### src/rtl/state_msg_scroller.sv
// Status-message driver: maps the 4-bit system state to a row of seven-segment character
// codes, shown statically or scrolled right-to-left. Optional blink via STATE_MSG_BLINK_EN.
module state_msg_scroller #(
    parameter int unsigned NUM_DIGITS = 4,
    parameter int unsigned STEP_DIV   = 25_000_000,
    parameter int unsigned GAP        = 4,
    parameter logic [4:0]  BLANK_CODE = 5'h1F
) (
    input  logic                    clk,
    input  logic                    rst,
    input  logic [3:0]              state,
    input  logic                    scroll,
    output logic [5*NUM_DIGITS-1:0] bcd,
    output logic                    frame_start
);

    localparam logic [3:0] STATE_NORMAL     = 4'h0;
    localparam logic [3:0] STATE_BORDERLINE = 4'h1;
    localparam logic [3:0] STATE_ATTENTION  = 4'h2;
    localparam logic [3:0] STATE_EMERGENCY  = 4'h3;

    localparam logic [4:0] BCD_1 = 5'h01;
    localparam logic [4:0] BCD_A = 5'h0A;
    localparam logic [4:0] BCD_B = 5'h0B;
    localparam logic [4:0] BCD_D = 5'h0D;
    localparam logic [4:0] BCD_F = 5'h0F;
    localparam logic [4:0] BCD_G = 5'h10;
    localparam logic [4:0] BCD_L = 5'h11;
    localparam logic [4:0] BCD_N = 5'h12;
    localparam logic [4:0] BCD_O = 5'h13;
    localparam logic [4:0] BCD_R = 5'h14;
    localparam logic [4:0] BCD_T = 5'h15;

    localparam int unsigned RING_LEN = 4 + GAP;
    localparam int unsigned POS_W    = $clog2(RING_LEN);
    localparam int unsigned PRE_W    = $clog2(STEP_DIV);
    localparam logic [POS_W-1:0] POS_LAST = POS_W'(RING_LEN - 1);
    localparam logic [PRE_W-1:0] PRE_LAST = PRE_W'(STEP_DIV - 1);

    logic [3:0]              last_state_q, last_state_d;
    logic [PRE_W-1:0]        prescaler_q, prescaler_d;
    logic [POS_W-1:0]        pos_q, pos_d;
    logic [5*NUM_DIGITS-1:0] bcd_q, bcd_d;
    logic                    frame_start_q, frame_start_d;
`ifdef STATE_MSG_BLINK_EN
    logic                    phase_q, phase_d;
`endif

    logic        step;
    logic        state_change;
    logic        blank_all;
    logic [4:0]  msg [4];
    int unsigned ring_idx;
    logic [4:0]  ring_char;

    always_comb begin
        step         = (prescaler_q == PRE_LAST);
        state_change = (state != last_state_q);
        last_state_d = state;

        // A state change restarts the message and wins over a coincident step.
        if (state_change) begin
            prescaler_d   = '0;
            pos_d         = '0;
            frame_start_d = 1'b0;
        end else begin
            prescaler_d = step ? '0 : prescaler_q + PRE_W'(1);
            if (!scroll) begin
                pos_d         = '0;
                frame_start_d = 1'b0;
            end else if (step) begin
                frame_start_d = (pos_q == POS_LAST);
                pos_d         = (pos_q == POS_LAST) ? '0 : pos_q + POS_W'(1);
            end else begin
                pos_d         = pos_q;
                frame_start_d = 1'b0;
            end
        end

`ifdef STATE_MSG_BLINK_EN
        phase_d   = state_change ? 1'b0 : (step ? ~phase_q : phase_q);
        blank_all = (last_state_d == STATE_EMERGENCY) && phase_d;
`else
        blank_all = 1'b0;
`endif

        unique case (last_state_d)
            STATE_NORMAL:     begin msg[0] = BCD_G; msg[1] = BCD_O; msg[2] = BCD_O; msg[3] = BCD_D; end
            STATE_BORDERLINE: begin msg[0] = BCD_B; msg[1] = BCD_O; msg[2] = BCD_R; msg[3] = BCD_D; end
            STATE_ATTENTION:  begin msg[0] = BCD_A; msg[1] = BCD_T; msg[2] = BCD_T; msg[3] = BCD_N; end
            STATE_EMERGENCY:  begin msg[0] = BCD_F; msg[1] = BCD_A; msg[2] = BCD_1; msg[3] = BCD_L; end
            default:          begin msg[0] = BCD_F; msg[1] = BCD_F; msg[2] = BCD_F; msg[3] = BCD_F; end
        endcase

        // Outputs are computed from next-state values so bcd and frame_start stay aligned.
        bcd_d     = '0;
        ring_idx  = 0;
        ring_char = BLANK_CODE;
        for (int k = 0; k < NUM_DIGITS; k++) begin
            ring_idx  = (32'(pos_d) + 32'(k)) % RING_LEN;
            ring_char = (ring_idx < 4) ? msg[ring_idx[1:0]] : BLANK_CODE;
            if (blank_all) begin
                ring_char = BLANK_CODE;
            end
            bcd_d[5*(NUM_DIGITS-1-k) +: 5] = ring_char;
        end
    end

    always_ff @(posedge clk) begin
        if (rst) begin
            last_state_q  <= 4'hF;
            prescaler_q   <= '0;
            pos_q         <= '0;
            bcd_q         <= {NUM_DIGITS{BLANK_CODE}};
            frame_start_q <= 1'b0;
`ifdef STATE_MSG_BLINK_EN
            phase_q       <= 1'b0;
`endif
        end else begin
            last_state_q  <= last_state_d;
            prescaler_q   <= prescaler_d;
            pos_q         <= pos_d;
            bcd_q         <= bcd_d;
            frame_start_q <= frame_start_d;
`ifdef STATE_MSG_BLINK_EN
            phase_q       <= phase_d;
`endif
        end
    end

    assign bcd         = bcd_q;
    assign frame_start = frame_start_q;

endmodule

### config.mk
export PLATFORM = ihp-sg13g2
export DESIGN_NAME = state_msg_scroller
export DESIGN_NICKNAME = d
export VERILOG_FILES = /design/src/rtl/state_msg_scroller.sv
export SDC_FILE = /design/constraint.sdc
export NUM_CORES = 1
export LEC_CHECK = 0
export ABC_AREA = 1
export BUFFER_PORTS_ARGS = -buffer_cell sg13g2_buf_4
export CORE_MARGIN = 22
export CORE_UTILIZATION = 55
export DETAILED_ROUTE_END_ITERATION = 6
export HOLD_SLACK_MARGIN = 0.06
export PLACE_DENSITY = 0.79
export SLEW_MARGIN = 20
export SYNTH_ARGS = -nofsm -noshare
export SYNTH_HDL_FRONTEND = slang
export SYNTH_SLANG_ARGS = --single-unit
### constraint.sdc
create_clock -name clk -period 3.2 [get_ports clk]
set_input_delay 0.48 -clock clk [delete_from_list [all_inputs] [get_ports clk]]
set_output_delay 0.48 -clock clk [all_outputs]
set_load 0.02 [all_outputs]
## Word level (Yosys, flattened, before mapping)

Index checks and enable logic that the tools add are counted.

| word-level totals | value |
|---|---|
| register bits | 53 |
| bits in writable memories | 0 |
| output and inout bits | 21 |
| input bits | 7 |
| memories | 0 |
| ROM bits | 0 |
| bits in latches | 0 |

| operators by class | value |
|---|---|
| muxes and demuxes | 17 |
| $mul | 0 |
| $lt $le $gt $ge | 8 |
| $add $sub $neg | 5 |
| bitwise logic cells | 10 |
| divide/modulo/power cells | 0 |
| shift-type cells | 0 |
| reductions and logical operators | 7 |
| equal/unequal tests | 6 |

Operators by type and width:

| cell | number |
|---|---|
| one-hot mux 20 bit (4 select lines) | 1 |
| binary-select mux 5 bit (select 2 bit) | 4 |
| 2-to-1 mux 5 bit | 8 |
| adder 25 x 1 -> 25 bit (second input constant) | 1 |
| == test 25 bit (second input constant) | 1 |
| >= comparator 3 bit (second input constant) | 4 |
| < comparator 3 bit (second input constant) | 4 |
| 2-to-1 mux 3 bit | 4 |
| NOT 2 -> 3 bit | 4 |
| == test 4 x 2 -> 1 bit (second input constant) | 2 |
| OR reduction 2 bit | 4 |
| adder 3 x 1 -> 3 bit (second input constant) | 2 |
| adder 3 x 2 -> 3 bit (second input constant) | 2 |
| NOT 1 bit | 6 |
| == test 4 x 1 -> 1 bit (second input constant) | 1 |
| zero test 4 bit | 1 |
| != test 4 bit | 1 |
| OR reduction 4 bit | 1 |
| == test 3 bit (second input constant) | 1 |
| OR reduction 3 bit | 1 |

## Depth between registers and ports, before layout

Gate-level depths: netlist (run 1).

| depth | value |
|---|---|
| depth after elaboration | 10 |
| gate-level depth with buffers | 17 |
| gate-level depth less buffers | 16 |

## Worst setup path before layout (run 1)

Ideal clock, no wire load.

| timing | value |
|---|---|
| path kind | input to register |
| start | in state[0] |
| end | reg bcd_q[0] (netlist: bcd[0]) |
| setup time | 0.126 ns |
| slack | 1.506 ns |
| stages | 11 |
| arrival time | 1.568 ns |
| cell sequence | xor2_1 nor4_1 nand2_1 inv_1 nand3_1 nor2_2 nand2b_1 buf_2 nor2_1 nor2_1 nand2_1 |

| on the way | value |
|---|---|
| word-level cells in the longest chain between the ends | 7 |
| elaborated cells between the ends (all ways) | 15 |
| classes of those cells | 1 x add/sub; 1 x order compare; 4 x eq/ne; 5 x mux; 2 x bitwise; 2 x reduce/logical |

RTL lines:

| what | line | text |
|---|---|---|
| from (decl) | 11 | `input logic [3:0] state,` |
| != test 4 bit | 58 | `state_change = (state != last_state_q);` |
| 2-to-1 mux 3 bit | 62 | `if (state_change) begin` |
| adder 3 x 2 -> 3 bit | 100 | `ring_idx = (32'(pos_d) + 32'(k)) % RING_LEN;` |
| NOT 2 -> 3 bit (not written as such) | 101 | `ring_char = (ring_idx < 4) ? msg[ring_idx[1:0]] : BLANK_CODE;` |
| binary-select mux 5 bit (select 2 bit) | 101 |  |
| 2-to-1 mux 5 bit (not written as such) (2 in a row) | 101 |  |
| to (signal assigned) | 114 | `bcd_q <= {NUM_DIGITS{BLANK_CODE}};` |
| to (decl) | 43 | `logic [5*NUM_DIGITS-1:0] bcd_q, bcd_d;` |

Several ways; a longest one is shown, not always the timed one. The select of a mux whose other input is x is not followed.
A chain may end at the register's enable or synchronous reset.

## Final worst setup path (run 1)

| timing | value |
|---|---|
| start | reg prescaler_q[2] |
| end | reg bcd_q[0] (netlist: bcd[0]) |

| on the way | value |
|---|---|
| word-level cells in the longest chain between the ends | 9 |
| elaborated cells between the ends (all ways) | 12 |
| classes of those cells | 1 x add/sub; 1 x order compare; 1 x eq/ne; 6 x mux; 2 x bitwise; 1 x reduce/logical |

RTL lines:

| what | line | text |
|---|---|---|
| from (decl) | 41 | `logic [PRE_W-1:0] prescaler_q, prescaler_d;` |
| from (signal assigned) | 121 | `prescaler_q <= prescaler_d;` |
| == test 25 bit * | 57 | `step = (prescaler_q == PRE_LAST);` |
| 2-to-1 mux 3 bit * | 71 | `end else if (step) begin` |
| 2-to-1 mux 3 bit * | 68 | `if (!scroll) begin` |
| 2-to-1 mux 3 bit * | 62 |  |
| adder 3 x 2 -> 3 bit * | 100 |  |
| NOT 2 -> 3 bit (not written as such) | 101 |  |
| binary-select mux 5 bit (select 2 bit) | 101 |  |
| 2-to-1 mux 5 bit (not written as such) (2 in a row) | 101 |  |

Every way passes the cells marked *; elsewhere a longest branch is shown, timed or not. The select of a mux whose other input is x is not followed.

==> impl_metrics.ini, run 1 <==
[timing]
finClkSkew_ps = 13.2
fanout_violations = 0
rsz0062_at_grt = no
worst_slew_pin_slew_ps = 344
setup-violations-final = 0
period_needed_ps = 2040
finalSetupTns_ps = 0
max_freq_ghz = 0.489
max_slew_margin = 0.863
setup_ws_ps = 1160
hold_viol_final = 0
period_share = 0.639
drv_slew = 0

[worst_setup_path]
path_class = reg -> reg
cp.required_ps = 3310
cp.arrival_ps = 2160
cp-end-kind = flip-flop
cp_max_fo = 8
cp-start-kind = flip-flop

[grt]
grt_pass1_vias = 2260
grt_max_degree = 9
grt-ovfl-total = 0
grt_pass1_wl_mm = 12.7
grt_use_total = 0.0563
antenna_found_initial = 0

[placed_design]
portBuffers = 27
dpl_worst_slack_ps = 1120
gp_congestion = 0.518
dpl.hpwl_mm = 6.29

[power_and_ir_drop]
p_comb_frac = 0.049
p_leak_nw = 213
power.density_nw_per_um2 = 199
p_sw_frac = 0.149
p_seq_frac = 0.744
power_frac_clock = 0.207
p_int_mw = 1.00
p_sw_uw = 176
vdd_drop_max_v = 0.00128

[clock_tree]
cts_hold_buffers = 0
clockBufferDepth = 2
cts_tree = done
cts-resized-gates = 0
cts-root-buf = buf_4
cts.reportedPaths.clkPinSlew_ps = 50
numCtsBuffers = 9
htreeDepth = 3
cts_num_sinks = 53
clkLatencyLatePin_ps = 240
postCtsSetupRepairBufs = 0

[die]
start_util = 0.557
die_y_um = 139
taps = 0
dieArea_um2 = 19400
core_area_um2 = 8980
row_count = 25
boundaryPins = 28
die_w_um = 139

[detailed_routing]
drt_iter0_drc = 97
wl_per_cell_um = 17.4
finalWirelength_mm = 7.69
ant_nets = 0
vias = 2249
post-route-drc-count = 0
viasPerCell = 5.09
dr.pass1.iters = 4

[synthesis]
postSynthCellCount = 348
synth-main-ff-cell = dfrbpq_1
postSynthAreaPerCell_um2 = 14.4
synth.top_cells.by_count = nand2_1, nor2_1, dfrbpq_1
synth_area_leaders = dfrbpq_1, nand2_1, nor2_1
syn_area_um2 = 5000
yosys_warnings = 1
ys_ff_latch = 53
synth_top_cell_by_area = dfrbpq_1
yosysSeqAreaShare = 0.519
synth_top_area_frac = 0.519
ys_types = 28
yosysMostFrequentCell = nand2_1

[worst_hold_path]
hp-class = reg -> reg

[job]
cap_violations = 0

[finish]
synthToLayoutAreaGrowth_pct = 18.5
layout.nets = 448
antenna_cells = 0
drive_above_1_share = 0.120

[outcome]
status = completed
## cell usage in the layout, fill, tap and decap left out
cell and n:
a21o_1 2, a21oi_1 8, a21oi_2 1, and2_1 3, buf_1 9, buf_4 36, dfrbpq_1 53, inv_1 42
inv_2 2, inv_8 1, nand2_1 77, nand2_2 3, nand2b_1 7, nand3_1 29, nand4_1 2, nor2_1 59
nor2_2 2, nor2b_1 4, nor2b_2 3, nor3_1 24, nor3_2 5, nor4_1 5, o21ai_1 5, or2_1 1
tiehi 53, xnor2_1 2, xor2_1 4
## metal layers
metal	routed length, um	vias to the layer above	GRT usage	share of wire
Metal1	-	1273	-	-
Metal2	4080	949	0.136	0.53
Metal5	0	-	0	0
Metal3	3480	27	0.0939	0.45
Metal4	126	0	0	0.016
## path summary, 6_finish.rpt
check	slack [ps]	end	from	cells after the start
min reg2reg	290	prescaler_q[0]	prescaler_q[0]	1
max	1160	bcd[0]	prescaler_q[2]	18
max reg2reg	1160	bcd[0]	prescaler_q[2]	18
min	290	prescaler_q[0]	prescaler_q[0]	1
## area by class of cell
| type | instances | area (um^2) |
|---|---|---|
| clock inverters | 3 | 16.3 |
| inverters | 42 | 245 |
| tie cells | 53 | 385 |
| fillers | 475 | 3050 |
| clock buffers | 9 | 131 |
| repair buffers | 36 | 457 |
| multi-input cells | 246 | 2100 |
| flip-flops and latches | 53 | 2600 |
## registers in the layout, summed over array words and instances, names as in the netlist
name	cells
prescaler_q	25
bcd	20
frame_start	1
pos_q	3
last_state_q	4
## critical path, cell delays in order, from the launching register on
cell and delay (ps):
dfrbpq_1 250, inv_8 40, nor3_2 140, inv_1 70, nor2b_2 70, nand2_1 100
nor2_1 90, inv_1 60, nor3_2 100, or2_1 110, nand3_1 110, buf_1 160
buf_1 150, nand2_1 70, nand2b_1 110, buf_1 150, nor2_1 80, nor2_1 50
nand2_1 30
## stage by stage
stage | power (mW) | area (um^2) | hold slack [ps] | instances | util
global placement | 0.945 | 5780 | 271 | 430 | 0.644
finish | 1.18 | 5930 | 287 | 442 | 0.660
global route | 1.22 | 5930 | 297 | 442 | 0.660
floorplan | 0.922 | 5380 | 258 | 400 | -
detailed placement | 0.945 | 5780 | 272 | 430 | 0.644
CTS | 1.19 | 5930 | 286 | 442 | 0.660
## cells by family (layout without fill, tap and decap cells)
kind of cell / Yosys count / after routing / synth area share
AO/OA/AOI/OAI: 16 / 16 / 0.0315
XOR/XNOR: 6 / 6 / 0.0174
buffers and inverters: 48 / 90 / 0.0602
flip-flops: 53 / 53 / 0.519
other: 1 / 53 / 0.00145
AND/OR/NAND/NOR: 224 / 224 / 0.371
## power by group through the flow
| stage | clock network (mW) | logic (mW) | registers, mW |
|---|---|---|---|
| after global routing | 0.276 | 0.0643 | 0.876 |
| after CTS | 0.255 | 0.0570 | 0.877 |
| after detailed placement | 0 | 0.0567 | 0.889 |
| final | 0.244 | 0.0573 | 0.877 |
| after floorplan | 0 | 0.0290 | 0.893 |
| after global placement | 0 | 0.0567 | 0.888 |
(Power assumes the default switching activity.)
==> run 2, diff against run 1 <==
==> constraint.sdc (replaced) <==
create_clock -name clk -period 2.1 [get_ports clk]
set_input_delay 0.315 -clock clk [delete_from_list [all_inputs] [get_ports clk]]
set_output_delay 0.315 -clock clk [all_outputs]
set_load 0.02 [all_outputs]
==> impl_metrics.ini, run 2 (same netlist as run 1, synthesis figures left out) <==
[die]
dieArea_um2 = 19400
die_w_um = 139
taps = 0
start_util = 0.557
die_y_um = 139
core_area_um2 = 8980
boundaryPins = 28
row_count = 25

[finish]
antenna_cells = 0
layout_common_cells = nand2_1, nor2_1, dfrbpq_1, tiehi, inv_1
layout.nets = 451
drive_above_1_share = 0.124
synthToLayoutAreaGrowth_pct = 19.2
final_common_cell = nand2_1
largest_register_ffs = 25
fin_area_um2 = 5970
largest-register = prescaler_q
stdcell_count = 445

[detailed_routing]
ant_nets = 0
vias = 2327
routed-wl-metal3_mm = 3.61
dr.pass1.iters = 4
wl_per_cell_um = 18.1
top_layer = Metal4
wl_metal4_um = 189
viasPerCell = 5.23
finalWirelength_mm = 8.05
post-route-drc-count = 0
drt_iter0_drc = 88
wirelength_metal2_mm = 4.25

[timing]
period_needed_ps = 1890
max_freq_ghz = 0.530
rsz0062_at_grt = no
finalSetupTns_ps = 0
setup-violations-final = 0
finClkSkew_ps = 7.30
setup_ws_ps = 212
fanout_violations = 0
hold_viol_final = 0
drv_slew = 0
period_share = 0.899
max_slew_margin = 0.866
worst_slew_pin_slew_ps = 336

[worst_setup_path]
cp_max_fo = 8
cp-end-kind = flip-flop
cp.required_ps = 2200
cpMostUsedCell = nand3_1
cp.arrival_ps = 1980
regToRegSetupSlack_ps = 210
timing.rr.start = prescaler_q[11]
slowest_delay_ps = 210
path_cells = inv_1 -> nor4_1 -> nand3_1 -> nor4_1 -> nand3_1 -> nand2_1 -> nand3_1 -> nand2_1 -> nand2b_1 -> buf_1 -> nand2_1 -> nand3_1
cpMaxStageDelayCell = nor4_1
ff2ff_path_depth = 12
crit_start = prescaler_q[11]
path_class = reg -> reg
cp-start-kind = flip-flop
endpoint = bcd[14]
rr_endpoint = bcd[14]

[clock_tree]
clkLatencyLatePin_ps = 240
cts_tree = done
cts-root-buf = buf_4
numCtsBuffers = 9
clockBufferDepth = 2
htreeDepth = 3
cts_num_sinks = 53
cts.reportedPaths.clkPinSlew_ps = 50

[grt]
grt_max_degree = 9
grt_pass1_wl_mm = 13.0
grt_use_total = 0.0588
grt_pass1_vias = 2350
antenna_found_initial = 0
grt-ovfl-total = 0

[worst_hold_path]
hp-class = in -> reg

[placed_design]
dpl.hpwl_mm = 6.48
place_area_um2 = 5800
dp.cells = 432
gp_congestion = 0.513
portBuffers = 27
dpl_worst_slack_ps = 202

[power_and_ir_drop]
power.density_nw_per_um2 = 302
p_leak_nw = 212
vdd_drop_max_v = 0.00232

[job]
cap_violations = 0

[outcome]
status = completed
run 2: cell types whose count changed in the layout (fill, tap and decap cells not counted), sizes merged:
cell,delta
buf,+3
run 2: worst min path at each step:
stage,depth (start not counted),from,endpoint
after floorplan,1,prescaler_q[0],prescaler_q[0]
after global placement,1,prescaler_q[0],prescaler_q[0]
after detailed placement,1,prescaler_q[0],prescaler_q[0]
after CTS,2,rst,pos_q[0]
after global routing,2,rst,pos_q[0]
final,2,rst,pos_q[0]
run 2: critical path, delay by kind of cell, from the launching register on:
family | cells | cell delay, ps
buffers and inverters | 2 | 240
and+or+nand+nor | 10 | 1310
DFF | 1 | 200
run 2: per-stage QoR:
stage	power [mW]	hold WS (ps)	utilization
2_1_floorplan	1.40	258	-
3_3_place_gp	1.44	268	0.645
3_5_place_dp	1.44	275	0.645
4_1_cts	1.81	215	0.662
5_1_grt	1.85	201	0.664
6_report	1.80	219	0.664
run 2: what timing repair did:
action,in CTS,in global routing
endpoints found under the setup margin,0,11
setup buffers,0,1
gates resized for setup,0,2
hold buffers,0,0
run 2: routing by layer:
| metal | global-route usage | vias up |
|---|---|---|
| Metal5 | 0 | - |
| Metal4 | 0 | 0 |
| Metal3 | 0.0959 | 38 |
| Metal2 | 0.145 | 1008 |
| Metal1 | - | 1281 |
run 2: power by group:
part | switching, mW | internal (mW)
clock network | 0.212 | 0.162
registers | 0.00362 | 1.33
logic | 0.0549 | 0.0332
run 2: area by class of cell:
type / instances / area [um^2]
fill: 466 / 3020
multi-input combinational: 246 / 2100
clock inverter: 3 / 16.3
clock buffer: 9 / 131
sequential: 53 / 2600
timing repair buffer: 39 / 494
inverter: 42 / 245
tie: 53 / 385
==> run 3, diff against run 2 <==
--- a/config.mk
+++ b/config.mk
@@ -5,13 +5,13 @@
 export SDC_FILE = /design/constraint.sdc
 export NUM_CORES = 1
 export LEC_CHECK = 0
-export ABC_AREA = 1
 export BUFFER_PORTS_ARGS = -buffer_cell sg13g2_buf_4
 export CORE_MARGIN = 22
 export CORE_UTILIZATION = 55
 export DETAILED_ROUTE_END_ITERATION = 6
+export GPL_ROUTABILITY_DRIVEN = 0
 export HOLD_SLACK_MARGIN = 0.06
-export PLACE_DENSITY = 0.79
+export PLACE_DENSITY = 0.78
 export SLEW_MARGIN = 20
 export SYNTH_ARGS = -nofsm -noshare
 export SYNTH_HDL_FRONTEND = slang
==> impl_metrics.ini, run 3 <==
[power_and_ir_drop]
p_int_mw = 1.53
p_sw_uw = 289
p_sw_frac = 0.159
power.density_nw_per_um2 = 276
power_frac_clock = 0.210
p_seq_frac = 0.732
p_leak_nw = 232
vdd_drop_max_v = 0.00478
fin_total_pwr_mw = 1.82
p_comb_frac = 0.058

[clock_tree]
cts_tree = done
cts-root-buf = buf_4
cts-resized-gates = 0
cts_num_sinks = 53
htreeDepth = 3
postCtsSetupRepairBufs = 0
cts.reportedPaths.clkPinSlew_ps = 60
clkLatencyLatePin_ps = 240
numCtsBuffers = 9
cts_hold_buffers = 0
clockBufferDepth = 2

[detailed_routing]
drt_iter0_drc = 207
viasPerCell = 5.95
vias = 2766
wirelength_metal2_mm = 5.07
post-route-drc-count = 0
ant_nets = 0
wl_metal4_um = 608
routed-wl-metal3_mm = 4.76
wl_per_cell_um = 22.5
dr.pass1.iters = 4
finalWirelength_mm = 10.4

[job]
cap_violations = 0

[timing]
finClkSkew_ps = 13.0
drv_slew = 0
setup-violations-final = 0
max_slew_margin = 0.843
rsz0062_at_grt = no
finalSetupTns_ps = 0
period_share = 0.894
period_needed_ps = 1880
hold_viol_final = 0
setup_ws_ps = 223
hold_ws_ps = 266
max_freq_ghz = 0.533
worst_slew_pin_slew_ps = 393
fanout_violations = 0

[outcome]
status = completed

[synthesis]
synth_top_area_frac = 0.461
synth-main-ff-cell = dfrbpq_1
synth_area_leaders = dfrbpq_1, nor2_1, xnor2_1
yosys_warnings = 1
synth_top_cell_by_area = dfrbpq_1
syn_area_um2 = 5630
yosysMostFrequentCell = nor2_1
ys_types = 32
postSynthCellCount = 366
synth.top_cells.by_count = nor2_1, dfrbpq_1, nand2_1
postSynthAreaPerCell_um2 = 15.4
ys_ff_latch = 53
yosysSeqAreaShare = 0.461

[die]
boundaryPins = 28
taps = 0
row_count = 26
start_util = 0.568
core_area_um2 = 9910
die_y_um = 145
dieArea_um2 = 21100
die_w_um = 145

[grt]
grt_max_degree = 9
grt-ovfl-total = 0
grt_use_total = 0.0690
grt_pass1_vias = 2722
grt_pass1_wl_mm = 16.8
antenna_found_initial = 0

[finish]
final_common_cell = nor2_1
multiInputGateArea_um2 = 2860
stdcell_count = 465
largest_register_ffs = 25
regArea_um2 = 2600
post-route-util = 0.667
synthToLayoutAreaGrowth_pct = 17.3
nFillCells = 518
fin_area_um2 = 6610
antenna_cells = 0
layout_common_cells = nor2_1, dfrbpq_1, tiehi
largest-register = prescaler_q
layout.nets = 471
drive_above_1_share = 0.0925

[worst_setup_path]
cp-end-kind = flip-flop
cp.required_ps = 2210
path_class = reg -> reg
cp_max_fo = 5
cp.arrival_ps = 1990
cp-start-kind = flip-flop

[worst_hold_path]
hp-class = in -> reg

[placed_design]
place_area_um2 = 6460
dpl_worst_slack_ps = 282
dp.cells = 453
portBuffers = 27
dpl.hpwl_mm = 8.22
-- run 3: cell count changes in the layout (fill, tap and decap cells not counted), moves of 6 or more --
cell,delta
nand2_1,-41
inv_1,-31
o21ai_1,+21
xnor2_1,+20
buf_1,+14
nand4_1,+12
nor3_1,-12
or2_1,+12
a21oi_1,+10
nand3_1,-8
mux2_1,+7
and2_1,+6
xor2_1,+6
-- run 3: cells by family after synthesis --
family | after synthesis | synth area share
other cells | 1 | 0.00129
xor+xnor | 32 | 0.0825
simple gates | 194 | 0.310
flops | 53 | 0.461
buf+inv | 25 | 0.0300
mux | 7 | 0.0226
compound gates | 54 | 0.0928
-- run 3: worst paths after layout --
path / startpoint / endpoint / slack (ps) / cells past startpoint
worst max-delay path: prescaler_q[21] / bcd[10] / 220 / 7
worst max register to register: prescaler_q[21] / bcd[10] / 220 / 7
worst min register to register: prescaler_q[22] / prescaler_q[22] / 320 / 2
worst min-delay path: rst / last_state_q[2] / 270 / 2
-- run 3: layer usage --
| layer | global-route usage | part of all wire | vias up |
|---|---|---|---|
| Metal2 | 0.174 | 0.49 | 1214 |
| Metal5 | 0 | 0.00029 | - |
| Metal3 | 0.110 | 0.46 | 102 |
| Metal1 | - | - | 1448 |
| Metal4 | 0 | 0.058 | 2 |
-- run 3: worst max-delay path, stage by stage (launching register included) --
cell	delay, ps
dfrbpq_1	220
nand4_1	230
nor4_1	330
nand3_1	290
a21oi_1	220
mux2_1	180
nand2_1	70
or4_1	210
-- run 3: cell type report --
cell class / count / area share
Tie cell: 53 / 0.0582
Multi-Input combinational cell: 287 / 0.433
Timing Repair Buffer: 52 / 0.0871
Sequential cell: 53 / 0.393
Clock buffer: 9 / 0.0198
Clock inverter: 3 / 0.00247
Inverter: 8 / 0.00659
-- run 3: power groups by stage --
stage          logic (mW)  clock network [mW]  registers, mW
2_1_floorplan      0.0568                   0           1.36
3_3_place_gp        0.102                   0           1.35
3_5_place_dp        0.103                   0           1.35
4_1_cts             0.104               0.400           1.33
5_1_grt             0.116               0.428           1.33
6_report            0.105               0.382           1.33
